==> src/rtl/dmac_write_response_tracker.sv <==
// dmac_write_response_tracker
// Records every write burst issued on AW and consumes the B responses in order.
// Response errors accumulate per channel. When the B response for the final
// burst of a transfer arrives, the tracker emits one completion record.
// Optional feature macro: DMAC_WR_RESP_TIMEOUT_EN adds a B-wait watchdog and
// the sticky timeout_err output.

// Protocol and configuration checks for the tracker, kept apart from the datapath.
module dmac_write_response_tracker_checker #(
  parameter int OUTSTANDING_DEPTH = 8,
  parameter int TIMEOUT_CYCLES    = 1024
) (
  input logic clk,
  input logic rst,
  input logic aw_issue_valid,
  input logic aw_issue_ready
);

  // The initiator must never hand over a burst while the tracker is full.
  a_no_push_when_full: assert property (@(posedge clk) disable iff (rst)
    !(aw_issue_valid && !aw_issue_ready));

  // Depth must be a power of two and at least 2. The watchdog limit must be non-zero.
  a_config_sane: assert property (@(posedge clk) disable iff (rst)
    (OUTSTANDING_DEPTH >= 2) &&
    ((OUTSTANDING_DEPTH & (OUTSTANDING_DEPTH - 1)) == 0) &&
    (TIMEOUT_CYCLES >= 1));

endmodule

module dmac_write_response_tracker #(
  parameter int CHANNEL_COUNT     = 8,
  parameter int OUTSTANDING_DEPTH = 8,
  parameter int TIMEOUT_CYCLES    = 1024,
  localparam int CH_WD  = $clog2(CHANNEL_COUNT),
  localparam int CNT_WD = $clog2(OUTSTANDING_DEPTH + 1)
) (
  input  logic              clk,
  input  logic              rst,
  input  logic              aw_issue_valid,
  output logic              aw_issue_ready,
  input  logic [CH_WD-1:0]  aw_issue_channel,
  input  logic              aw_issue_last,
  input  logic              m_axi_bvalid,
  output logic              m_axi_bready,
  input  logic [1:0]        m_axi_bresp,
  output logic              done_valid,
  input  logic              done_ready,
  output logic [CH_WD-1:0]  done_channel,
  output logic              done_error,
  output logic [CNT_WD-1:0] outstanding
`ifdef DMAC_WR_RESP_TIMEOUT_EN
  ,
  output logic              timeout_err
`endif
);

  localparam int PTR_WD = $clog2(OUTSTANDING_DEPTH);

  // SLVERR (2'b10) and DECERR (2'b11) are failures. OKAY and EXOKAY are not.
  function automatic logic is_err_resp(input logic [1:0] resp);
    is_err_resp = resp[1];
  endfunction

  // Burst FIFO storage: one {channel, last} entry per issued burst.
  logic [CH_WD-1:0]  fifo_ch_r   [OUTSTANDING_DEPTH];
  logic              fifo_last_r [OUTSTANDING_DEPTH];
  logic [PTR_WD-1:0] wr_ptr_r;
  logic [PTR_WD-1:0] rd_ptr_r;
  logic [CNT_WD-1:0] count_r;

  // Per-channel sticky error accumulators and the completion record register.
  logic [CHANNEL_COUNT-1:0] err_r;
  logic                     done_valid_r;
  logic [CH_WD-1:0]         done_channel_r;
  logic                     done_error_r;

  logic              empty_s;
  logic              full_s;
  logic              push_s;
  logic              pop_s;
  logic              stall_s;
  logic              bready_s;
  logic [CH_WD-1:0]  head_ch_s;
  logic              head_last_s;
  logic              resp_err_s;
  logic              timeout_hit_s;

`ifdef DMAC_WR_RESP_TIMEOUT_EN
  localparam int TO_WD = $clog2(TIMEOUT_CYCLES + 1);
  logic [TO_WD-1:0] to_cnt_r;
  logic             timeout_err_r;

  // The watchdog fires once the head burst has waited the full limit.
  always_comb begin
    timeout_hit_s = 1'b0;
    if (!empty_s && (to_cnt_r == TO_WD'(TIMEOUT_CYCLES))) begin
      timeout_hit_s = 1'b1;
    end else begin
      timeout_hit_s = 1'b0;
    end
  end

  // Count cycles spent waiting for B. Restart on every response and while idle, then hold at the limit.
  always_ff @(posedge clk or posedge rst) begin
    if (rst) begin
      to_cnt_r <= TO_WD'(0);
    end else if (empty_s || pop_s) begin
      to_cnt_r <= TO_WD'(0);
    end else if (!timeout_hit_s) begin
      to_cnt_r <= to_cnt_r + TO_WD'(1);
    end
  end

  // Sticky timeout flag, cleared only by reset.
  always_ff @(posedge clk or posedge rst) begin
    if (rst) begin
      timeout_err_r <= 1'b0;
    end else if (timeout_hit_s) begin
      timeout_err_r <= 1'b1;
    end
  end

  assign timeout_err = timeout_err_r;
`else
  assign timeout_hit_s = 1'b0;
`endif

  // Handshake decode. aw_issue_ready looks only at the registered count, never at a same-cycle pop.
  always_comb begin
    empty_s     = (count_r == CNT_WD'(0));
    full_s      = (count_r == CNT_WD'(OUTSTANDING_DEPTH));
    head_ch_s   = fifo_ch_r[rd_ptr_r];
    head_last_s = fifo_last_r[rd_ptr_r];
    // A final-burst response cannot be taken while the record register still holds an unaccepted record.
    stall_s     = head_last_s && done_valid_r && !done_ready;
    bready_s    = !empty_s && !stall_s;
    push_s      = aw_issue_valid && !full_s;
    pop_s       = m_axi_bvalid && bready_s;
    // A timed-out head counts as failed, even if its response arrives late.
    resp_err_s  = is_err_resp(m_axi_bresp) | timeout_hit_s;
  end

  // FIFO pointers, entry writes and the occupancy count. Push and pop in the same cycle leave the count unchanged.
  always_ff @(posedge clk or posedge rst) begin
    if (rst) begin
      wr_ptr_r <= PTR_WD'(0);
      rd_ptr_r <= PTR_WD'(0);
      count_r  <= CNT_WD'(0);
      for (int i = 0; i < OUTSTANDING_DEPTH; i++) begin
        fifo_ch_r[i]   <= CH_WD'(0);
        fifo_last_r[i] <= 1'b0;
      end
    end else begin
      if (push_s) begin
        fifo_ch_r[wr_ptr_r]   <= aw_issue_channel;
        fifo_last_r[wr_ptr_r] <= aw_issue_last;
        wr_ptr_r              <= wr_ptr_r + PTR_WD'(1);
      end
      if (pop_s) begin
        rd_ptr_r <= rd_ptr_r + PTR_WD'(1);
      end
      case ({push_s, pop_s})
        2'b10:   count_r <= count_r + CNT_WD'(1);
        2'b01:   count_r <= count_r - CNT_WD'(1);
        default: count_r <= count_r;
      endcase
    end
  end

  // Per-channel error accumulation. The final burst's response clears the channel for its next transfer.
  always_ff @(posedge clk or posedge rst) begin
    if (rst) begin
      err_r <= '0;
    end else if (pop_s) begin
      if (head_last_s) begin
        err_r[head_ch_s] <= 1'b0;
      end else if (resp_err_s) begin
        err_r[head_ch_s] <= 1'b1;
      end
    end else if (timeout_hit_s) begin
      err_r[head_ch_s] <= 1'b1;
    end
  end

  // Completion record register. The record holds until accepted, and a new record can load as the old one leaves.
  always_ff @(posedge clk or posedge rst) begin
    if (rst) begin
      done_valid_r   <= 1'b0;
      done_channel_r <= CH_WD'(0);
      done_error_r   <= 1'b0;
    end else if (pop_s && head_last_s) begin
      done_valid_r   <= 1'b1;
      done_channel_r <= head_ch_s;
      done_error_r   <= err_r[head_ch_s] | resp_err_s;
    end else if (done_ready) begin
      done_valid_r   <= 1'b0;
    end
  end

  assign aw_issue_ready = !full_s;
  assign m_axi_bready   = bready_s;
  assign done_valid     = done_valid_r;
  assign done_channel   = done_channel_r;
  assign done_error     = done_error_r;
  assign outstanding    = count_r;

  dmac_write_response_tracker_checker #(
    .OUTSTANDING_DEPTH (OUTSTANDING_DEPTH),
    .TIMEOUT_CYCLES    (TIMEOUT_CYCLES)
  ) u_checker (
    .clk            (clk),
    .rst            (rst),
    .aw_issue_valid (aw_issue_valid),
    .aw_issue_ready (aw_issue_ready)
  );

endmodule

==> config.mk <==
export PLATFORM = asap7
export DESIGN_NAME = dmac_write_response_tracker
export DESIGN_NICKNAME = d
export VERILOG_FILES = /design/src/rtl/dmac_write_response_tracker.sv
export SDC_FILE = /design/constraint.sdc
export NUM_CORES = 1
export LEC_CHECK = 0
export BUFFER_PORTS_ARGS = -buffer_cell BUFx2_ASAP7_75t_R
export CORE_ASPECT_RATIO = 1.2
export CORE_MARGIN = 1.2
export CORE_UTILIZATION = 35
export CORNER = TC
export CTS_BUF_LIST = BUFx16f_ASAP7_75t_R
export DETAILED_ROUTE_END_ITERATION = 10
export HOLD_SLACK_MARGIN = 2.0
export PLACE_DENSITY = 0.63
export SYNTH_ARGS = -nofsm -noshare
export SYNTH_HDL_FRONTEND = slang
export SYNTH_SLANG_ARGS = --single-unit
==> constraint.sdc <==
# times in ps, capacitances in fF
create_clock -name clk -period 430 [get_ports clk]
set_input_delay 86 -clock clk [delete_from_list [all_inputs] [get_ports clk]]
set_output_delay 86 -clock clk [all_outputs]
set_load 2 [all_outputs]
==> asap7_excerpts/config.mk <==
# Some lines of asap7/config.mk
# The design's config.mk overrides what is set with ?=.
export DONT_USE_CELLS          = *x1p*_ASAP7* *xp*_ASAP7*
export DONT_USE_CELLS          += SDF* ICG*
export MIN_ROUTING_LAYER       ?= M2
export MIN_CLK_ROUTING_LAYER   ?= M4
export MAX_ROUTING_LAYER       ?= M7
==> asap7_excerpts/tech.lef <==
# Some lines of asap7/lef/asap7_tech_1x_201209.lef
LAYER M1
  TYPE ROUTING ;
  DIRECTION VERTICAL ;
  PITCH 0.036 ;
  WIDTH 0.018 ;
END M1
LAYER M2
  TYPE ROUTING ;
  DIRECTION HORIZONTAL ;
  WIDTH 0.018 ;
  PITCH 0.045 0.036 ;
END M2
LAYER M3
  TYPE ROUTING ;
  DIRECTION VERTICAL ;
  PITCH 0.036 ;
  WIDTH 0.018 ;
END M3
LAYER M4
  TYPE ROUTING ;
  DIRECTION HORIZONTAL ;
  PITCH 0.048 ;
  WIDTH 0.024 ;
END M4
LAYER M5
  TYPE ROUTING ;
  DIRECTION VERTICAL ;
  PITCH 0.048 ;
  WIDTH 0.024 ;
END M5
LAYER M6
  TYPE ROUTING ;
  DIRECTION HORIZONTAL ;
  PITCH 0.064 ;
  WIDTH 0.032 ;
END M6
LAYER M7
  TYPE ROUTING ;
  DIRECTION VERTICAL ;
  PITCH 0.064 ;
  WIDTH 0.032 ;
  TYPE ROUTING ;
  DIRECTION VERTICAL ;
END M7
# Some lines of asap7/lef/asap7sc7p5t_28_R_1x_220121a.lef
SITE asap7sc7p5t
  CLASS CORE ;
  SIZE 0.054 BY 0.270 ;
END asap7sc7p5t
==> asap7_excerpts/setRC.tcl <==
# Some lines of asap7/setRC.tcl
# kohm/um and fF/um, for estimates until the routed wires are extracted.
set_layer_rc -layer M2 -resistance 4.62311E-02 -capacitance 1.84542E-01
set_layer_rc -layer M3 -resistance 3.63251E-02 -capacitance 1.53955E-01
set_layer_rc -layer M4 -resistance 2.03083E-02 -capacitance 1.89434E-01
set_layer_rc -layer M5 -resistance 1.93005E-02 -capacitance 1.71593E-01
set_layer_rc -layer M6 -resistance 1.18619E-02 -capacitance 1.76146E-01
set_layer_rc -layer M7 -resistance 1.25311E-02 -capacitance 1.47030E-01
set_wire_rc -signal -resistance 3.23151E-02 -capacitance 1.73323E-01
set_wire_rc -clock -resistance 5.13971E-02 -capacitance 1.44549E-01
==> asap7_excerpts/cells.lib <==
/* Excerpt of the cell library that the flow read, with its values unchanged. It holds, for a
   selection of cell families, the type with the most instances after synthesis of the first run. It
   also covers part of the worst setup path after synthesis of the first run. Delay tables are given
   for some arcs of that path, cut to the rows and columns near its slews and loads. Of an arc's
   conditions, only those that set its delay on the path are kept. The other tables are samples, cut
   to their first index points. Units and nominal conditions, the same in each file, are given once.
   Everything else is left out. */
/* asap7/lib/NLDM/asap7sc7p5t_AO_RVT_TT_nldm_211120.lib.gz */
library (asap7sc7p5t_AO_RVT_TT_nldm_211120) {
  delay_model : table_lookup;
  capacitive_load_unit (1,ff);
  leakage_power_unit : "1pW";
  time_unit : "1ps";
  voltage_unit : "1V";
  input_threshold_pct_fall : 50;
  input_threshold_pct_rise : 50;
  nom_temperature : 25;
  nom_voltage : 0.7;
  output_threshold_pct_fall : 50;
  output_threshold_pct_rise : 50;
  slew_lower_threshold_pct_fall : 10;
  slew_lower_threshold_pct_rise : 10;
  slew_upper_threshold_pct_fall : 90;
  slew_upper_threshold_pct_rise : 90;
  operating_conditions (PVT_0P7V_25C) {
    process : 1;
    temperature : 25;
    voltage : 0.7;
  }
  lu_table_template (delay_template_7x7_x1) {
    variable_1 : input_net_transition;
    variable_2 : total_output_net_capacitance;
  }
  cell (AO32x1_ASAP7_75t_R) {
    area : 0.11664;
    pin (Y) {
      direction : output;
      function : "(A1 * A2 * A3) + (B1 * B2)";
      max_capacitance : 46.08;
      timing () {
        related_pin : "A3";
        timing_sense : positive_unate;
        timing_type : combinational;
        when : "(A1 * A2 * B1 * !B2)";
        cell_rise (delay_template_7x7_x1) {
          index_1 ("5, 10");
          index_2 ("0.72, 1.44, 2.88");
          values ( \
            "23.019, 26.7841, 33.2755", \
            "24.0355, 27.7982, 34.2898" \
          );
        }
      }
    }
    pin (A1) {
      direction : input;
      capacitance : 0.502399;
    }
    pin (A2) {
      direction : input;
      capacitance : 0.416872;
    }
    pin (A3) {
      direction : input;
      capacitance : 0.465327;
    }
    pin (B1) {
      direction : input;
      capacitance : 0.443051;
    }
    pin (B2) {
      direction : input;
      capacitance : 0.401133;
    }
  }
}
/* asap7/lib/NLDM/asap7sc7p5t_OA_RVT_TT_nldm_211120.lib.gz */
library (asap7sc7p5t_OA_RVT_TT_nldm_211120) {
  lu_table_template (delay_template_7x7_x1) {
    variable_1 : input_net_transition;
    variable_2 : total_output_net_capacitance;
  }
  cell (OA211x2_ASAP7_75t_R) {
    area : 0.11664;
    pin (Y) {
      direction : output;
      function : "(A1 * B * C) + (A2 * B * C)";
      max_capacitance : 92.16;
      timing () {
        related_pin : "B";
        timing_sense : positive_unate;
        timing_type : combinational;
        when : "(A1 * A2 * C)";
        cell_fall (delay_template_7x7_x1) {
          index_1 ("10, 20");
          index_2 ("1.44, 2.88");
          values ( \
            "36.8354, 40.8781", \
            "40.1358, 44.159" \
          );
        }
      }
    }
    pin (A1) {
      direction : input;
      capacitance : 0.488092;
    }
    pin (A2) {
      direction : input;
      capacitance : 0.516908;
    }
    pin (B) {
      direction : input;
      capacitance : 0.393812;
    }
    pin (C) {
      direction : input;
      capacitance : 0.404454;
    }
  }
  cell (OA21x2_ASAP7_75t_R) {
    area : 0.10206;
    leakage_power () {
      value : 177.822;
    }
    pin (Y) {
      direction : output;
      function : "(A1 * B) + (A2 * B)";
      max_capacitance : 92.16;
    }
    pin (A1) {
      direction : input;
      capacitance : 0.554684;
    }
    pin (A2) {
      direction : input;
      capacitance : 0.584891;
    }
    pin (B) {
      direction : input;
      capacitance : 0.572654;
    }
  }
}
/* asap7/lib/NLDM/asap7sc7p5t_SEQ_RVT_TT_nldm_220123.lib */
library (asap7sc7p5t_SEQ_RVT_TT_nldm_220123) {
  lu_table_template (delay_template_7x7) {
    variable_1 : input_net_transition;
    variable_2 : total_output_net_capacitance;
  }
  power_lut_template (passive_power_template_7x1) {
    variable_1 : input_transition_time;
  }
  cell (DFFASRHQNx1_ASAP7_75t_R) {
    area : 0.37908;
    leakage_power () {
      value : 288.555;
    }
    pin (QN) {
      direction : output;
      function : "IQN";
      max_capacitance : 46.08;
      timing () {
        related_pin : "CLK";
        timing_sense : non_unate;
        timing_type : rising_edge;
        cell_rise (delay_template_7x7) {
          index_1 ("5, 10");
          index_2 ("2.88, 5.76, 11.52");
          values ( \
            "65.0016, 79.1087, 103.387", \
            "66.7304, 80.8384, 105.117" \
          );
        }
      }
    }
    pin (CLK) {
      direction : input;
      capacitance : 0.462899;
      internal_power () {
        when : "(!D * !RESETN * !SETN * !QN)";
        rise_power (passive_power_template_7x1) {
          index_1 ("5, 10, 20");
          values ( \
            "0.267014, 0.264108, 0.259228" \
          );
        }
      }
    }
    pin (D) {
      direction : input;
      capacitance : 0.561679;
    }
    pin (RESETN) {
      direction : input;
      capacitance : 0.73979;
    }
    pin (SETN) {
      direction : input;
      capacitance : 1.07945;
    }
    ff (IQN,IQNN) {
      clear : "!SETN";
      clocked_on : "CLK";
      next_state : "!D";
      preset : "!RESETN";
    }
  }
}
/* asap7/lib/NLDM/asap7sc7p5t_SIMPLE_RVT_TT_nldm_211120.lib.gz */
library (asap7sc7p5t_SIMPLE_RVT_TT_nldm_211120) {
  lu_table_template (delay_template_7x7_x1) {
    variable_1 : input_net_transition;
    variable_2 : total_output_net_capacitance;
  }
  power_lut_template (power_template_7x7_x1) {
    variable_1 : input_transition_time;
    variable_2 : total_output_net_capacitance;
  }
  cell (AND2x2_ASAP7_75t_R) {
    area : 0.08748;
    pin (Y) {
      direction : output;
      function : "(A * B)";
      max_capacitance : 92.16;
      timing () {
        related_pin : "A";
        timing_sense : positive_unate;
        timing_type : combinational;
        cell_rise (delay_template_7x7_x1) {
          index_1 ("10, 20, 40, 80");
          index_2 ("1.44, 2.88");
          values ( \
            "20.8447, 24.452", \
            "23.1758, 26.7769", \
            "27.0086, 30.6699", \
            "32.5151, 36.3332" \
          );
        }
      }
    }
    pin (A) {
      direction : input;
      capacitance : 0.483326;
    }
    pin (B) {
      direction : input;
      capacitance : 0.526322;
    }
  }
  cell (FAx1_ASAP7_75t_R) {
    area : 0.20412;
    pin (CON) {
      direction : output;
      function : "(!A * !B) + (!A * !CI) + (!B * !CI)";
      max_capacitance : 46.08;
      timing () {
        related_pin : "CI";
        timing_sense : negative_unate;
        timing_type : combinational;
        when : "(A * !B)";
        cell_fall (delay_template_7x7_x1) {
          index_1 ("10, 20, 40");
          index_2 ("0.72, 1.44");
          values ( \
            "15.781, 20.0678", \
            "18.8853, 23.1991", \
            "24.4416, 29.6789" \
          );
        }
      }
    }
    pin (SN) {
      direction : output;
      function : "(A * B * !CI) + (A * !B * CI) + (!A * B * CI) + (!A * !B * !CI)";
      max_capacitance : 46.08;
    }
    pin (A) {
      direction : input;
      capacitance : 1.82696;
    }
    pin (B) {
      direction : input;
      capacitance : 1.99671;
    }
    pin (CI) {
      direction : input;
      capacitance : 1.49446;
    }
  }
  cell (NAND2x1_ASAP7_75t_R) {
    area : 0.08748;
    leakage_power () {
      value : 91.2355;
    }
    pin (Y) {
      direction : output;
      function : "(!A) + (!B)";
      max_capacitance : 46.08;
      internal_power () {
        related_pin : "B";
        rise_power (power_template_7x7_x1) {
          index_1 ("5, 10");
          index_2 ("0.72, 1.44, 2.88");
          values ( \
            "0.193895, 0.201608, 0.207855", \
            "0.186267, 0.19231, 0.1993" \
          );
        }
      }
    }
    pin (A) {
      direction : input;
      capacitance : 0.990183;
    }
    pin (B) {
      direction : input;
      capacitance : 0.990331;
    }
  }
  cell (XNOR2x1_ASAP7_75t_R) {
    area : 0.17496;
    pin (Y) {
      direction : output;
      function : "(A * B) + (!A * !B)";
      max_capacitance : 46.08;
      timing () {
        related_pin : "B";
        timing_sense : positive_unate;
        timing_type : combinational;
        when : "A";
        cell_rise (delay_template_7x7_x1) {
          index_1 ("10, 20, 40");
          index_2 ("0.72, 1.44");
          values ( \
            "20.511, 22.589", \
            "22.8288, 24.8575", \
            "26.5616, 28.6793" \
          );
        }
      }
    }
    pin (A) {
      direction : input;
      capacitance : 1.51956;
    }
    pin (B) {
      direction : input;
      capacitance : 1.51635;
    }
  }
}
== Cells and area after synthesis of the first run, for the excerpt's cell types ==
{| class="wikitable"
|+ Cells by type
! cell !! number !! area (µm²)
|-
| NAND2x1 || 57 || 4.986
|-
| DFFASRHQNx1 || 55 || 20.849
|-
| OA21x2 || 34 || 3.470
|-
| AND2x2 || 15 || 1.312
|-
| OA211x2 || 14 || 1.633
|-
| FAx1 || 1 || 0.204
|-
| XNOR2x1 || 1 || 0.175
|-
| AO32x1 || 1 || 0.117
|-
| types not in the excerpt (28) || 133 || 12.364
|-
| all cells || 311 || 45.111
|}

== Worst setup path after synthesis of the first run, arc by arc ==
Ideal clock, no wire load.

* Path kind: register -> register
* Clock arrival at the launching flip-flop: 0.0 ps

{| class="wikitable"
|+ Arc by arc
! cell !! pins !! transitions !! input transition (ps) !! fanout !! load (fF) !! arc delay (ps) !! output arrival (ps)
|-
| DFFASRHQNx1 || CLK->QN || rise->rise || 0.0 || 5 || 3.90 || 68.2 || 68.2
|-
| BUFx6f || A->Y || rise->rise || 47.8 || 10 || 8.38 || 30.5 || 98.7
|-
| NAND2x1 || A->Y || rise->fall || 17.6 || 1 || 0.39 || 9.1 || 107.8
|-
| OA211x2 || B->Y || fall->fall || 11.4 || 1 || 0.55 || 34.8 || 142.6
|-
| OR3x1 || C->Y || fall->fall || 12.5 || 3 || 2.17 || 36.2 || 178.8
|-
| AND2x2 || A->Y || fall->fall || 22.0 || 6 || 5.96 || 34.8 || 213.6
|-
| AOI21x1 || A1->Y || fall->rise || 24.6 || 4 || 2.34 || 21.1 || 234.8
|-
| AND2x2 || A->Y || rise->rise || 30.5 || 1 || 1.49 || 25.3 || 260.1
|-
| FAx1 || CI->CON || rise->fall || 12.8 || 2 || 1.09 || 18.8 || 278.9
|-
| INVx1 || A->Y || fall->rise || 34.0 || 1 || 0.48 || 12.9 || 291.9
|-
| AND2x2 || A->Y || rise->rise || 14.1 || 1 || 0.47 || 19.4 || 311.2
|-
| AO32x1 || A3->Y || rise->rise || 8.4 || 1 || 1.51 || 27.8 || 339.0
|-
| XNOR2x1 || B->Y || rise->rise || 20.6 || 1 || 0.56 || 22.5 || 361.5
|}

* Arrival: 361.5 ps
* Required time: 401.4 ps
* Setup slack: 39.9 ps

==> results.md, run 1 <==
STA:
- For the pin with the worst max-slew slack, the measured transition is 253 ps.
- Setup repair after global routing left no endpoint under its margin.
- The clock period could shrink to 400 ps.
- The worst path setup slack after routing is 29.9 ps.
- The count of endpoints failing setup in the final report is 0.
- The final number of hold-violating endpoints came to 0.
- The number of slew-limit violations in the final report is 0.
- Hold timing on the final database bottoms out at a slack of 57.1 ps.
- The share of the clock period used by the worst path is 0.930.
- The aggregate negative setup slack is 0 ps.
- Headroom to the max-slew limit came out at 0.211.
- On the final layout, the worst clock skew is 3.75 ps.
- The timing-limited maximum frequency is 2.50 GHz.

Global route:
- The first global-routing pass estimated 1310 µm of wire.
- The M4 demand-to-capacity share in global routing is 0.0163.
- The M2 track utilization from global routing is 0.117.
- The largest net degree at the start of global routing is 56.
- The global-route layer with the greatest usage is M2.
- For this run, global-route usage on M3 was measured as 0.107.
- The total track usage is 0.0515.
- The via count of the first global-routing pass is 2,690.
- The aggregate global routing overflow is 0.

Clocking:
- The clock root buffer is BUFx16f_ASAP7_75t_R.
- Hold repair after CTS inserted 0 buffers.
- Post-CTS timing repair inserted 0 buffers for setup.
- TritonCTS built the clock tree.
- The number of clock sinks is 55.
- The clock latency of the later-clocked register in the worst-skew pair is 43 ps.
- Clock-pin slew was measured on the worst setup and hold paths at 12 ps.
- Gates resized during post-CTS repair numbered 0.
- Buffers inserted during clock tree synthesis total 5.
- The buffer levels on the longest clock path is 2.
- The H-tree depth reported by CTS is 2.

Logic synthesis:
- The largest family of logic cells by synthesized area is simple AND/OR/NAND/NOR gates.
- Of the total synthesized cell area, the portion taken by full adders, half adders and majority gates is 0.00452.
- For this run, the register share of the synthesized area comes to 0.462.
- Of the total synthesized cell area, the portion taken by AND, OR, NAND and NOR gates is 0.244.
- The compound-gate portion of the synthesized area is 0.201.
- Counting every instance in the synthesized netlist gives 311.
- The count of warnings emitted by yosys is 1.
- Counting distinct cell types in the post-synthesis netlist gives 36.
- The mapped cell area is 45.1 µm².
- Counting flops and latches in the post-synthesis netlist gives 55.
- Averaged over all synthesized cells, the footprint is 0.145 µm².
- Of the total synthesized cell area, the portion taken by XOR and XNOR cells is 0.0252.

Final layout:
- The layout net count is 395.
- In the final layout, the share of cells above drive strength 1 is 0.326.
- The number of antenna diodes in the final layout is 0.
- The area growth from synthesis to layout is 16.4%.

Die:
- The effective utilization at floorplan is 0.360.
- The total number of placement rows is 45.
- The area enclosed by the die boundary is 189 µm².
- The I/O pin count is 22.
- In this run the horizontal extent of the chip is 12.8 µm.
- The area of the core region is 125 µm².
- In this run the vertical extent of the chip is 14.8 µm.

Critical path:
- The data required time at the worst endpoint is 453 ps.
- The arrival time of data at the critical path endpoint is 423 ps.
- The slowest stage of the critical path belongs to the cell DFFASRHQNx1_ASAP7_75t_R.
- The number of buffers and inverters on the critical path is 2.
- By instance count, the cell type seen most on the critical path is AND2x2_ASAP7_75t_R.
- The type of element launching the critical path is a flop.
- Traced cell by cell, the critical path runs through INVx1 > OA211x2 > OR3x1 > AND2x2 > AOI21x1 > AND2x2 > FAx1 > INVx1 > AND2x2 > AO32x1 > XNOR2x1.
- The worst setup path is captured at a flop.
- The worst register-to-register path has a depth of 11.
- The highest cell delay on the worst timing path is 76 ps.
- The maximum fanout encountered on the critical timing path is 7.
- Setup slack on the worst reg-to-reg path comes out at 30 ps.
- The worst register-to-register path begins at rd_ptr_r[1].
- The endpoint identified for the worst register-to-register timing path is outstanding[2].
- The critical path runs through a total of 11 cells.
- The critical path in this run is classified as flop to flop.
- The dominant delay contributor by cell family on the critical path is simple AND/OR/NAND/NOR gates.

Place:
- The wire-length estimate of the detail-placed layout is 582 µm.
- The worst setup timing slack at the placement stage is 24.2 ps.
- The weighted congestion at the end of routability-driven global placement is 0.542.
- Buffers placed on the I/O ports in this run total 20.

Route:
- The remaining design rule violation count is 0.
- The wire length per cell is 1.66 µm.
- The first-pass detailed-route iteration total is 2.
- Once detail routing completed, the nets flagged for antenna violations numbered 0.
- The detailed router placed 2,849 vias in this run.
- In this run, the number of DRC markers left after iteration 0 of detailed routing was 118.
- Summed over all layers, the routed wires come to 786 µm.
- The average vias per placed instance is 6.01.

Power:
- VDD sags by at most 5.18 mV.
- The power density relative to cell area is 18,500 mW/mm².
- The cell internal power dissipation is 600 µW.
- In this run the static leakage power is 33.2 nW.
- The share of total power dissipated in combinational logic is 0.514.
- The share of total power dissipated in the clock network is 0.143.
- The sequential group share of total power is 0.343.
- In this run the power spent charging and discharging nets is 373 µW.
- The proportion of total power due to net switching is 0.383.

Hold path:
- The hold path startpoint is err_r[0].
- The worst hold path belongs to the class flop to flop.
- The capture endpoint of the worst hold path is err_r[0].
- The worst hold path depth is 1.

Run status:
- The flow ran to the end, and the final reports show no timing, DRC or antenna violations.

Job:
- The count of max-cap constraint violations is 0.
layer usage:
| metal | wire [µm] | vias up |
|---|---|---|
| M1 | - | 1111 |
| M4 | 36 | 11 |
| M2 | 332 | 1651 |
| M6 | 0 | 0 |
| M3 | 408 | 76 |
| M7 | 0 | - |
| M5 | 9 | 0 |
final cells by class:
class | instances | area (µm²)
clock buffers | 5 | 1.60
clock inverters | 3 | 0.190
fillers | 647 | 72.8
inverters | 33 | 1.47
multi-input cells | 207 | 21.4
flip-flops and latches | 55 | 20.8
well taps | 90 | 2.62
tie cells | 55 | 2.41
repair buffers | 26 | 1.98
cells in the mapped netlist:
master,n,share of area
XOR2x2_ASAP7_75t_R,1,0.0036
OA211x2_ASAP7_75t_R,14,0.036
XNOR2x2_ASAP7_75t_R,5,0.018
XNOR2x1_ASAP7_75t_R,1,0.0039
BUFx2_ASAP7_75t_R,7,0.011
OAI21x1_ASAP7_75t_R,1,0.0026
NAND3x1_ASAP7_75t_R,1,0.0036
OA21x2_ASAP7_75t_R,34,0.077
NAND2x1_ASAP7_75t_R,57,0.11
AND3x1_ASAP7_75t_R,5,0.0097
AO21x1_ASAP7_75t_R,8,0.016
TIEHIx1_ASAP7_75t_R,1,0.00097
AND2x2_ASAP7_75t_R,15,0.029
AND4x1_ASAP7_75t_R,1,0.0023
BUFx6f_ASAP7_75t_R,2,0.0065
AO33x2_ASAP7_75t_R,1,0.0032
AOI211x1_ASAP7_75t_R,1,0.0039
AOI21x1_ASAP7_75t_R,2,0.0052
INVx1_ASAP7_75t_R,32,0.031
OR2x2_ASAP7_75t_R,11,0.021
DFFASRHQNx1_ASAP7_75t_R,55,0.46
OR4x1_ASAP7_75t_R,1,0.0023
AOI22x1_ASAP7_75t_R,7,0.023
AO31x2_ASAP7_75t_R,2,0.010
BUFx3_ASAP7_75t_R,5,0.0097
NAND2x2_ASAP7_75t_R,2,0.0065
AO211x2_ASAP7_75t_R,2,0.010
AND5x1_ASAP7_75t_R,1,0.0026
BUFx4f_ASAP7_75t_R,1,0.0026
AO32x1_ASAP7_75t_R,1,0.0026
OA22x2_ASAP7_75t_R,2,0.0065
FAx1_ASAP7_75t_R,1,0.0045
NOR2x1_ASAP7_75t_R,10,0.019
OA31x2_ASAP7_75t_R,1,0.0048
OR3x1_ASAP7_75t_R,19,0.037
INVx2_ASAP7_75t_R,1,0.0013
logic make-up (layout without fill, tap and decap cells):
group,Yosys count,after routing
xor+xnor,7,7
simple gates,123,123
buf+inv,48,67
other cells,1,55
compound gates,76,76
fa+ha+maj,1,1
flops,55,55
through the flow:
step	power [mW]	cell area (µm²)	instances	util
6_report	0.973	52.5	474	0.419
3_5_place_dp	0.838	50.7	466	0.405
4_1_cts	0.978	52.5	474	0.419
5_1_grt	1.01	52.5	474	0.419
3_3_place_gp	0.834	50.7	466	0.405
2_1_floorplan	0.787	47.5	365	-
worst max-delay path by stage:
stage	startpoint	endpoint	slack [ps]
after floorplan	rd_ptr_r[0]	outstanding[2]	40
after detailed placement	rd_ptr_r[1]	outstanding[2]	24
final	rd_ptr_r[1]	outstanding[2]	30
after global placement	rd_ptr_r[1]	outstanding[2]	28
after CTS	rd_ptr_r[1]	outstanding[2]	27
after global routing	rd_ptr_r[1]	outstanding[2]	13
placed cells by master (no fill, tap or decap), drive strengths merged, types with 6 or more instances in the layout:
cell / synthesis / layout
AND2: 15 / 15
AO21: 8 / 8
AOI22: 7 / 7
BUF: 15 / 31
DFFASRHQN: 55 / 55
INV: 33 / 36
NAND2: 59 / 59
NOR2: 10 / 10
OA21: 34 / 34
OA211: 14 / 14
OR2: 11 / 11
OR3: 19 / 19
TIEHI: 1 / 55
XNOR2: 6 / 6
power by group through the flow:
| stage | registers (mW) | logic [mW] | clock network [mW] |
|---|---|---|---|
| finish | 0.333 | 0.500 | 0.139 |
| global route | 0.339 | 0.528 | 0.145 |
| CTS | 0.334 | 0.504 | 0.141 |
| detailed placement | 0.336 | 0.502 | 0 |
| global placement | 0.335 | 0.499 | 0 |
| floorplan | 0.327 | 0.461 | 0 |
sequential cells by signal, indices dropped and copies added (netlist names):
register,flops
done_channel,3
err_r,8
done_valid,1
rd_ptr_r,3
wr_ptr_r,3
fifo_last_r,8
outstanding,4
fifo_ch_r,24
done_error,1
worst register-to-register path, stage delays in order (launching register included):
cell and delay [ps]:
DFFASRHQNx1_ASAP7_75t_R 76, INVx1_ASAP7_75t_R 29, OA211x2_ASAP7_75t_R 45, OR3x1_ASAP7_75t_R 37, AND2x2_ASAP7_75t_R 37, AOI21x1_ASAP7_75t_R 26, AND2x2_ASAP7_75t_R 27, FAx1_ASAP7_75t_R 20
INVx1_ASAP7_75t_R 14, AND2x2_ASAP7_75t_R 20, AO32x1_ASAP7_75t_R 28, XNOR2x1_ASAP7_75t_R 23
Power figures use the tool's default switching activity.
==> run 2, diff against run 1 <==
ABC_AREA = 1   (was unset)
==> run 2 against run 1 <==
Flip-flop and latch count did not move. Synthesized cell count rose by 13%. Cell area rose by 6.8%. Wire length rose by 3.4%. Critical path type unchanged. Largest cell class unchanged. Highest routed layer unchanged.
==> results.md, run 2 <==
STA:
- The final number of hold-violating endpoints is 0 (unchanged).
- The count of endpoints failing setup in the final report is 0 (unchanged).
- The actual slew at the worst max-slew pin came to 253 ps (+0.789 ps).
- The timing-limited maximum frequency is 2.59 GHz (+3.6%).
- Setup repair after global routing left no endpoint under its margin.
- The worst-case clock skew is 3.68 ps (-0.0667 ps).
- The share of the clock period used by the worst path is 0.898 (-0.0325).
- The minimum clock period after layout is 386 ps (-14.0 ps).
- The remaining max-slew budget at the tightest pin came to 0.208 (-0.00246).
- The aggregate negative setup slack came to 0 ps (unchanged).
- The number of slew-limit violations in the final report is 0 (unchanged).

Hold path:
- The startpoint identified for the worst hold timing path is outstanding[2].
- The worst hold path depth came to 1 (unchanged).
- The path type of the worst min-delay path is flop to flop.
- For hold timing, the worst endpoint is outstanding[2].

Final layout:
- The layout net count came to 433 (+9.6%).
- The register with the highest flop count is fifo_ch_r.
- The library cell used most frequently in the layout, excluding fill and tap cells, is NOR2x1_ASAP7_75t_R.
- The final cell count without fillers is 516 (+8.9%).
- The end-of-flow core utilization is 0.412 (-0.00767).
- In the final layout, the registers with the most flip-flops are fifo_ch_r x24, err_r x8, fifo_last_r x8.
- The area growth from synthesis to layout is 14.2%.
- In the layout the commonest cells are 77 x NOR2x1_ASAP7_75t_R, 55 x DFFASRHQNx1_ASAP7_75t_R, 55 x TIEHIx1_ASAP7_75t_R, 38 x INVx1_ASAP7_75t_R, 36 x AO21x1_ASAP7_75t_R.
- The share of cells above drive strength 1 came to 0.166 (-0.160).
- The number of flip-flops in the largest register came to 24 (unchanged).
- The antenna diode count was 0 (unchanged).

Logic synthesis:
- By area the synthesized netlist is led by DFFASRHQNx1_ASAP7_75t_R 42%, NOR2x1_ASAP7_75t_R 14%, AO21x1_ASAP7_75t_R 6.4%.
- The count of warnings emitted by yosys was 1 (unchanged).
- Among all cell types in the netlist, the one instantiated most often is NOR2x1_ASAP7_75t_R.
- The proportion of register bits with asynchronous set or reset after synthesis is 1.00 (unchanged).
- The share of the synthesized area in the top cell type was 0.424 (-0.0377).
- The sequential element share of the synthesized area was 0.424 (-0.0377).
- The mean area per synthesized cell is 0.140 µm² (-3.5%).
- The post-synthesis cell type count is 33 (-8.3%).
- The instance count of the mapped netlist is 351 (+13%).
- The cell accounting for the most synthesized area is DFFASRHQNx1_ASAP7_75t_R.
- The commonest cells after synthesis are 77 x NOR2x1_ASAP7_75t_R, 55 x DFFASRHQNx1_ASAP7_75t_R, 38 x INVx1_ASAP7_75t_R, 36 x AO21x1_ASAP7_75t_R, 24 x AOI21x1_ASAP7_75t_R.
- The mapped cell area is 49.1 µm² (+8.9%).
- For this run, the leading register cell type out of synthesis is DFFASRHQNx1_ASAP7_75t_R.
- The number of flip-flops and latches in the synthesized netlist is 55 (unchanged).

Die:
- The area enclosed by the die boundary was 203 µm² (+7.3%).
- The area of the core region came to 136 µm² (+8.8%).
- The I/O pin count is 22 (unchanged).
- The effective utilization at floorplan was 0.360 (about the same).
- The total number of placement rows is 47 (+4.4%).
- The die boundary width came to 13.2 µm (+3.5%).
- The die span in y came to 15.4 µm (+3.6%).

Critical path:
- STA classifies the critical path startpoint as a flop.
- The highest cell delay on the worst timing path is 93 ps (+16 ps).
- Traced cell by cell, the critical path runs through AND2x2 > NOR2x1 > OAI21x1 > AOI21x1 > NOR3x2 > NAND2x2 > INVx2 > FAx1 > XOR2x2 > AO21x1 > AOI22x1.
- Among all stages on the critical path, the largest delay is contributed by DFFASRHQNx1_ASAP7_75t_R.
- The endpoint type of the worst setup path is a flop.
- The worst setup path is of the flop to flop kind.
- In this run the critical register-to-register path is captured at outstanding[2].
- The maximum fanout encountered on the critical timing path came to 10 (+3).
- The count of cells along the worst register-to-register path is 11 (unchanged).
- The arrival time of data at the critical path endpoint is 407 ps (-16 ps).
- The data required time at the worst endpoint is 451 ps (-2 ps).
- The startpoint identified for the worst register-to-register timing path is rd_ptr_r[0].
- The slack of the worst reg-to-reg path is 44 ps (+14 ps).

Place:
- The number of cells in the design after placement is 508 (+9.0%).
- The number of I/O port buffers is 20 (unchanged).
- The weighted congestion at the end of routability-driven global placement is 0.528 (-2.7%).
- The final HPWL from detailed placement is 600 µm (+3.0%).

Global route:
- The largest net degree at the start of global routing is 56 (unchanged).
- The via count of the first global-routing pass is 2,889 (+7.4%).
- The aggregate global routing overflow is 0 (unchanged).
- The total track usage is 0.0524 (+0.000884).
- The first-pass GRT wire length is 1390 µm (+6.7%).

Route:
- The total number of vias came to 2,991 (+5.0%).
- The aggregate routed wire length was 813 µm (+3.4%).
- The remaining design rule violation count was 0 (unchanged).
- The number of routed nets with antenna violations is 0 (unchanged).
- The first-pass detailed-route iteration total came to 3 (+1).
- The wire length per cell is 1.58 µm (-5.0%).
- The iteration-0 DRC count of the detailed router was 70 (-41%).
- The average vias per placed instance is 5.80 (-3.6%).

Clocking:
- The H-tree depth reported by CTS came to 2 (unchanged).
- The register clock-pin slew on the reported worst setup and hold paths is 13 ps (about the same).
- The buffer count from post-CTS setup fixing was 0 (unchanged).
- The clock latency of the later-clocked register in the worst-skew pair is 42 ps (about the same).
- The buffer levels on the longest clock path came to 2 (unchanged).
- The number of clock sinks was 55 (unchanged).
- CTS placed an instance of BUFx16f_ASAP7_75t_R at the clock tree root.
- TritonCTS built the clock tree.
- The clock buffer count from CTS is 5 (unchanged).
- The post-cts repair resize count is 0 (unchanged).
- The total of hold buffers inserted after clock tree synthesis is 0 (unchanged).

Job:
- The count of max-cap constraint violations was 0 (unchanged).

Power:
- The worst IR drop on VDD is 6.25 mV (+21%).
- The power density relative to cell area is 19,200 mW/mm² (+3.5%).
- The leakage dissipation is 32.8 nW (-1.2%).

Run status:
- The flow ran to the end, and the final reports show no timing, DRC or antenna violations.
## run 2: changes by cell type in the layout (fill, tap and decap cells not counted), sizes merged, moves of 10 or more
| cell | delta |
|---|---|
| AO21 | +29 |
| AOI21 | +22 |
| INV | +10 |
| NAND2 | -36 |
| NOR2 | +74 |
| OA21 | -32 |
| OA211 | -14 |
| OAI21 | +19 |
| OR3 | -17 |
## run 2: worst max path at each step
| stage | start | to | slack, ps | depth (start not counted) |
|---|---|---|---|---|
| after floorplan | rd_ptr_r[2] | outstanding[2] | 72 | 11 |
| after global placement | rd_ptr_r[0] | outstanding[2] | 43 | 11 |
| after detailed placement | rd_ptr_r[0] | outstanding[2] | 40 | 11 |
| after CTS | rd_ptr_r[0] | outstanding[2] | 42 | 11 |
| after global routing | rd_ptr_r[0] | outstanding[2] | 30 | 11 |
| final | rd_ptr_r[0] | outstanding[2] | 44 | 11 |
## run 2: routing by layer
metal  wire (µm)  vias up  GRT usage
M1             -     1191          -
M2           314     1701      0.109
M3           449       83      0.118
M4            31       16    0.00999
M5            17        0     0.0142
M6             0        0          0
M7             0        -          0
## run 2: logic make-up (layout without fill, tap and decap cells)
kind of cell | Yosys count | after routing | synth area share
DFF | 55 | 55 | 0.424
buffers and inverters | 58 | 75 | 0.0763
AOI/OAI and AO/OA | 85 | 85 | 0.181
adders and majority gates | 1 | 1 | 0.00416
and+or+nand+nor | 143 | 143 | 0.287
other | 1 | 55 | 0.000890
xor gates and xnor gates | 8 | 8 | 0.0261
## run 2: per-stage QoR
| step | power (mW) | hold slack [ps] | setup slack, ps | area [µm²] |
|---|---|---|---|---|
| floorplan | 0.893 | 64.0 | 71.7 | 51.5 |
| detailed placement | 0.938 | 68.6 | 40.2 | 54.3 |
| global route | 1.12 | 70.6 | 29.7 | 56.1 |
| CTS | 1.08 | 68.5 | 42.4 | 56.1 |
| global placement | 0.930 | 67.2 | 43.5 | 54.3 |
| finish | 1.08 | 68.5 | 43.9 | 56.1 |
## run 2: worst max-delay path, delay by kind of cell, from the launching register on
kind | cells | cell delay, ps
xor+xnor | 1 | 34
compound gates | 4 | 87
buf+inv | 1 | 14
flops | 1 | 93
fa+ha+maj | 1 | 24
simple gates | 4 | 112
## run 2: cell type report
cell class,instances,area [µm²]
Tap cell,94,2.74
Timing Repair Buffer,24,1.81
Fill cell,721,80.2
Multi-Input combinational cell,237,24.5
Clock buffer,5,1.60
Sequential cell,55,20.8
Tie cell,55,2.41
Clock inverter,3,0.248
Inverter,43,1.98
## run 2: where the power goes
group	switching, mW	leakage [nW]	internal (mW)	total [mW]
Clock	0.0590	2.84	0.0839	0.143
Combinational	0.362	20.3	0.233	0.595
Sequential	0.0682	9.70	0.269	0.337
Total	0.489	32.8	0.586	1.08
==> run 3, diff against run 2 <==
ABC_AREA = unset   (was 1)
CORE_UTILIZATION = 40   (was 35)
PLACE_DENSITY = 0.69   (was 0.63)
==> run 3 against run 2 <==
Non-clock buffer count unchanged. Count of clock-buffer cells in the layout unchanged. Global-route usage up 0.47 points. Worst setup slack worse by 9.8 ps. Sequential share of layout area up 2.8 points. Cell area down 7.1%. Core utilization up 6.7 points. Clock power down 3%.
==> results.md, run 3 (synthesis results as in run 1) <==
Run status:
- The run finished with clean final reports.

Die:
- The effective utilization at floorplan is 0.414 (+0.0537).
- The die span in y came to 14.0 µm (-8.7%).
- The die boundary width came to 12.1 µm (-8.5%).
- The I/O pin count is 22 (unchanged).
- The total number of placement rows is 42 (-11%).
- The area enclosed by the die boundary came to 170 µm² (-16%).
- The area of the core region came to 109 µm² (-20%).

Critical path:
- By instance count, the cell type seen most on the critical path is AND2x2_ASAP7_75t_R.
- The data required time at the worst endpoint came to 450 ps (about the same).
- The arrival time of data at the critical path endpoint is 416 ps (+9 ps).
- The slack of the worst reg-to-reg path came to 34 ps (-10 ps).
- STA classifies the critical path startpoint as a flop.
- The count of buffering cells on the critical path with inverters included was 1 (unchanged).
- The worst register-to-register path ends at outstanding[2].
- The endpoint type of the worst setup path is a flop.
- The type of the worst setup path is flop to flop.
- The highest cell delay on the worst timing path is 88 ps (-4 ps).
- The count of cells along the worst register-to-register path is 11 (unchanged).
- The critical path launch point is rd_ptr_r[0].
- The largest individual stage delay along the critical path comes from the cell DFFASRHQNx1_ASAP7_75t_R.
- The startpoint identified for the worst register-to-register timing path is rd_ptr_r[0].
- The critical path goes through NAND2x1 > OA211x2 > OR3x1 > AND2x2 > AOI21x1 > AND2x2 > FAx1 > INVx1 > AND2x2 > AO32x1 > XNOR2x1.
- The maximum fanout encountered on the critical timing path is 9 (-1).
- The dominant delay contributor by cell family on the critical path is simple AND/OR/NAND/NOR gates.
- The instance count on the critical path is 11 (unchanged).
- The most critical setup path has its endpoint at outstanding[2].

Final layout:
- The design area is 52.2 µm² (-7.1%).
- The final-layout fill cell count is 547 (-24%).
- The number of flip-flops in the largest register is 24 (unchanged).
- The register with the highest flop count is fifo_ch_r.
- The share of cells above drive strength 1 came to 0.323 (+0.157).
- The most common cell after layout, fill and taps aside is NAND2x1_ASAP7_75t_R.
- The layout net count is 393 (-9.2%).
- Relative to the synthesized area, the layout overhead comes to 15.6%.
- In the layout the commonest cells are 57 x NAND2x1_ASAP7_75t_R, 55 x DFFASRHQNx1_ASAP7_75t_R, 55 x TIEHIx1_ASAP7_75t_R, 34 x OA21x2_ASAP7_75t_R, 31 x INVx1_ASAP7_75t_R.
- The largest registers in the layout are fifo_ch_r x24, err_r x8, fifo_last_r x8.
- The antenna diode count was 0 (unchanged).

STA:
- The count of endpoints failing setup in the final report is 0 (unchanged).
- Setup repair after global routing left no endpoint under its margin.
- The aggregate negative setup slack came to 0 ps (unchanged).
- The timing-limited maximum frequency is 2.53 GHz (-2.5%).
- The minimum clock period after layout is 396 ps (+9.80 ps).
- The actual slew at the worst max-slew pin is 241 ps (-12.2 ps).
- The share of the clock period used by the worst path is 0.921 (+0.0228).
- The worst-case clock skew is 3.26 ps (-0.416 ps).
- The remaining max-slew budget at the tightest pin was 0.246 (+0.0382).
- The number of slew-limit violations in the final report is 0 (unchanged).
- The final number of hold-violating endpoints is 0 (unchanged).

Power:
- The worst IR drop on VDD is 7.26 mV (+16%).
- The leakage dissipation came to 33.0 nW (+0.58%).
- The power density relative to cell area is 18,500 mW/mm² (-3.4%).

Route:
- The iteration-0 DRC count of the detailed router is 94 (+34%).
- The number of routed nets with antenna violations is 0 (unchanged).
- The aggregate routed wire length came to 760 µm (-6.5%).
- The first-pass detailed-route iteration total is 3 (unchanged).
- The total number of vias is 2,848 (-4.8%).
- The wire length per cell is 1.63 µm (+3.7%).
- The average vias per placed instance was 6.12 (+5.7%).
- The remaining design rule violation count was 0 (unchanged).

Place:
- The weighted congestion at the end of routability-driven global placement is 0.522 (-1.1%).
- The number of I/O port buffers came to 20 (unchanged).
- The placement-stage cell area is 50.4 µm² (-7.1%).
- The final HPWL from detailed placement is 553 µm (-7.8%).

Global route:
- The aggregate global routing overflow was 0 (unchanged).
- The via count of the first global-routing pass came to 2,710 (-6.2%).
- The largest net degree at the start of global routing is 56 (unchanged).
- The total track usage is 0.0571 (+0.00470).
- The first-pass GRT wire length was 1290 µm (-7.2%).

Clocking:
- The clock latency of the later-clocked register in the worst-skew pair is 42 ps (about the same).
- The buffer levels on the longest clock path came to 2 (unchanged).
- The number of clock sinks is 55 (unchanged).
- The buffer count from post-CTS setup fixing is 0 (unchanged).
- The post-cts repair resize count was 0 (unchanged).
- The clock buffer count from CTS is 5 (unchanged).
- The total of hold buffers inserted after clock tree synthesis is 0 (unchanged).
- TritonCTS built the clock tree.
- The register clock-pin slew on the reported worst setup and hold paths is 12 ps (about the same).
- The tree is rooted in a BUFx16f_ASAP7_75t_R.
- The H-tree depth reported by CTS is 2 (unchanged).

Job:
- The count of max-cap constraint violations was 0 (unchanged).

Hold path:
- In this run the worst hold path is classified as flop to flop.
-- run 3: cell types whose count changed in the layout (fill, tap and decap cells not counted), sizes merged, moves of 11 or more --
cell,change
OR3,+17
INV,-11
AOI21,-22
NOR2,-74
OA211,+14
AO21,-29
OAI21,-19
NAND2,+36
OA21,+32
-- run 3: power by group --
group | switching (mW) | internal [mW]
logic | 0.250 | 0.247
registers | 0.0654 | 0.266
clock network | 0.0558 | 0.0826
total | 0.371 | 0.595
-- run 3: cell type report --
| cell class | count | area [µm²] | share of cell area |
|---|---|---|---|
| Tie cell | 55 | 2.41 | 0.0461 |
| Sequential cell | 55 | 20.8 | 0.400 |
| Inverter | 33 | 1.47 | 0.0282 |
| Clock inverter | 2 | 0.160 | 0.00308 |
| Timing Repair Buffer | 24 | 1.81 | 0.0347 |
| Multi-Input combinational cell | 207 | 21.4 | 0.410 |
| Tap cell | 84 | 2.45 | 0.0470 |
| Clock buffer | 5 | 1.60 | 0.0308 |
-- run 3: routing by layer --
layer  GRT usage  wire (µm)
M3         0.120        393
M5        0.0138         16
M6             0          0
M2         0.128        306
M7             0          0
M4        0.0139         43
-- run 3: worst min path at each step --
stage | depth (start not counted) | endpoint | slack (ps) | startpoint
after CTS | 1 | err_r[1] | 58 | err_r[1]
final | 1 | err_r[1] | 57 | err_r[1]
after global routing | 1 | err_r[0] | 60 | err_r[0]
after detailed placement | 1 | err_r[1] | 58 | err_r[1]
after floorplan | 1 | err_r[0] | 55 | err_r[0]
after global placement | 1 | err_r[1] | 57 | err_r[1]
-- run 3: worst register-to-register path, stage delays in order (launching register included) --
cell and delay, ps:
DFFASRHQNx1_ASAP7_75t_R 88, NAND2x1_ASAP7_75t_R 16, OA211x2_ASAP7_75t_R 36, OR3x1_ASAP7_75t_R 37, AND2x2_ASAP7_75t_R 37, AOI21x1_ASAP7_75t_R 26
AND2x2_ASAP7_75t_R 27, FAx1_ASAP7_75t_R 20, INVx1_ASAP7_75t_R 15, AND2x2_ASAP7_75t_R 20, AO32x1_ASAP7_75t_R 29, XNOR2x1_ASAP7_75t_R 23
-- run 3: stage by stage --
step	worst slack (ps)	total power [mW]	hold WS [ps]	std cells	util
floorplan	39.9	0.787	55.0	365	-
global placement	35.5	0.826	57.3	458	0.462
detailed placement	32.0	0.830	57.8	458	0.462
CTS	35.6	0.970	57.6	465	0.478
global route	18.1	1.00	59.7	465	0.478
finish	34.1	0.966	57.0	465	0.478
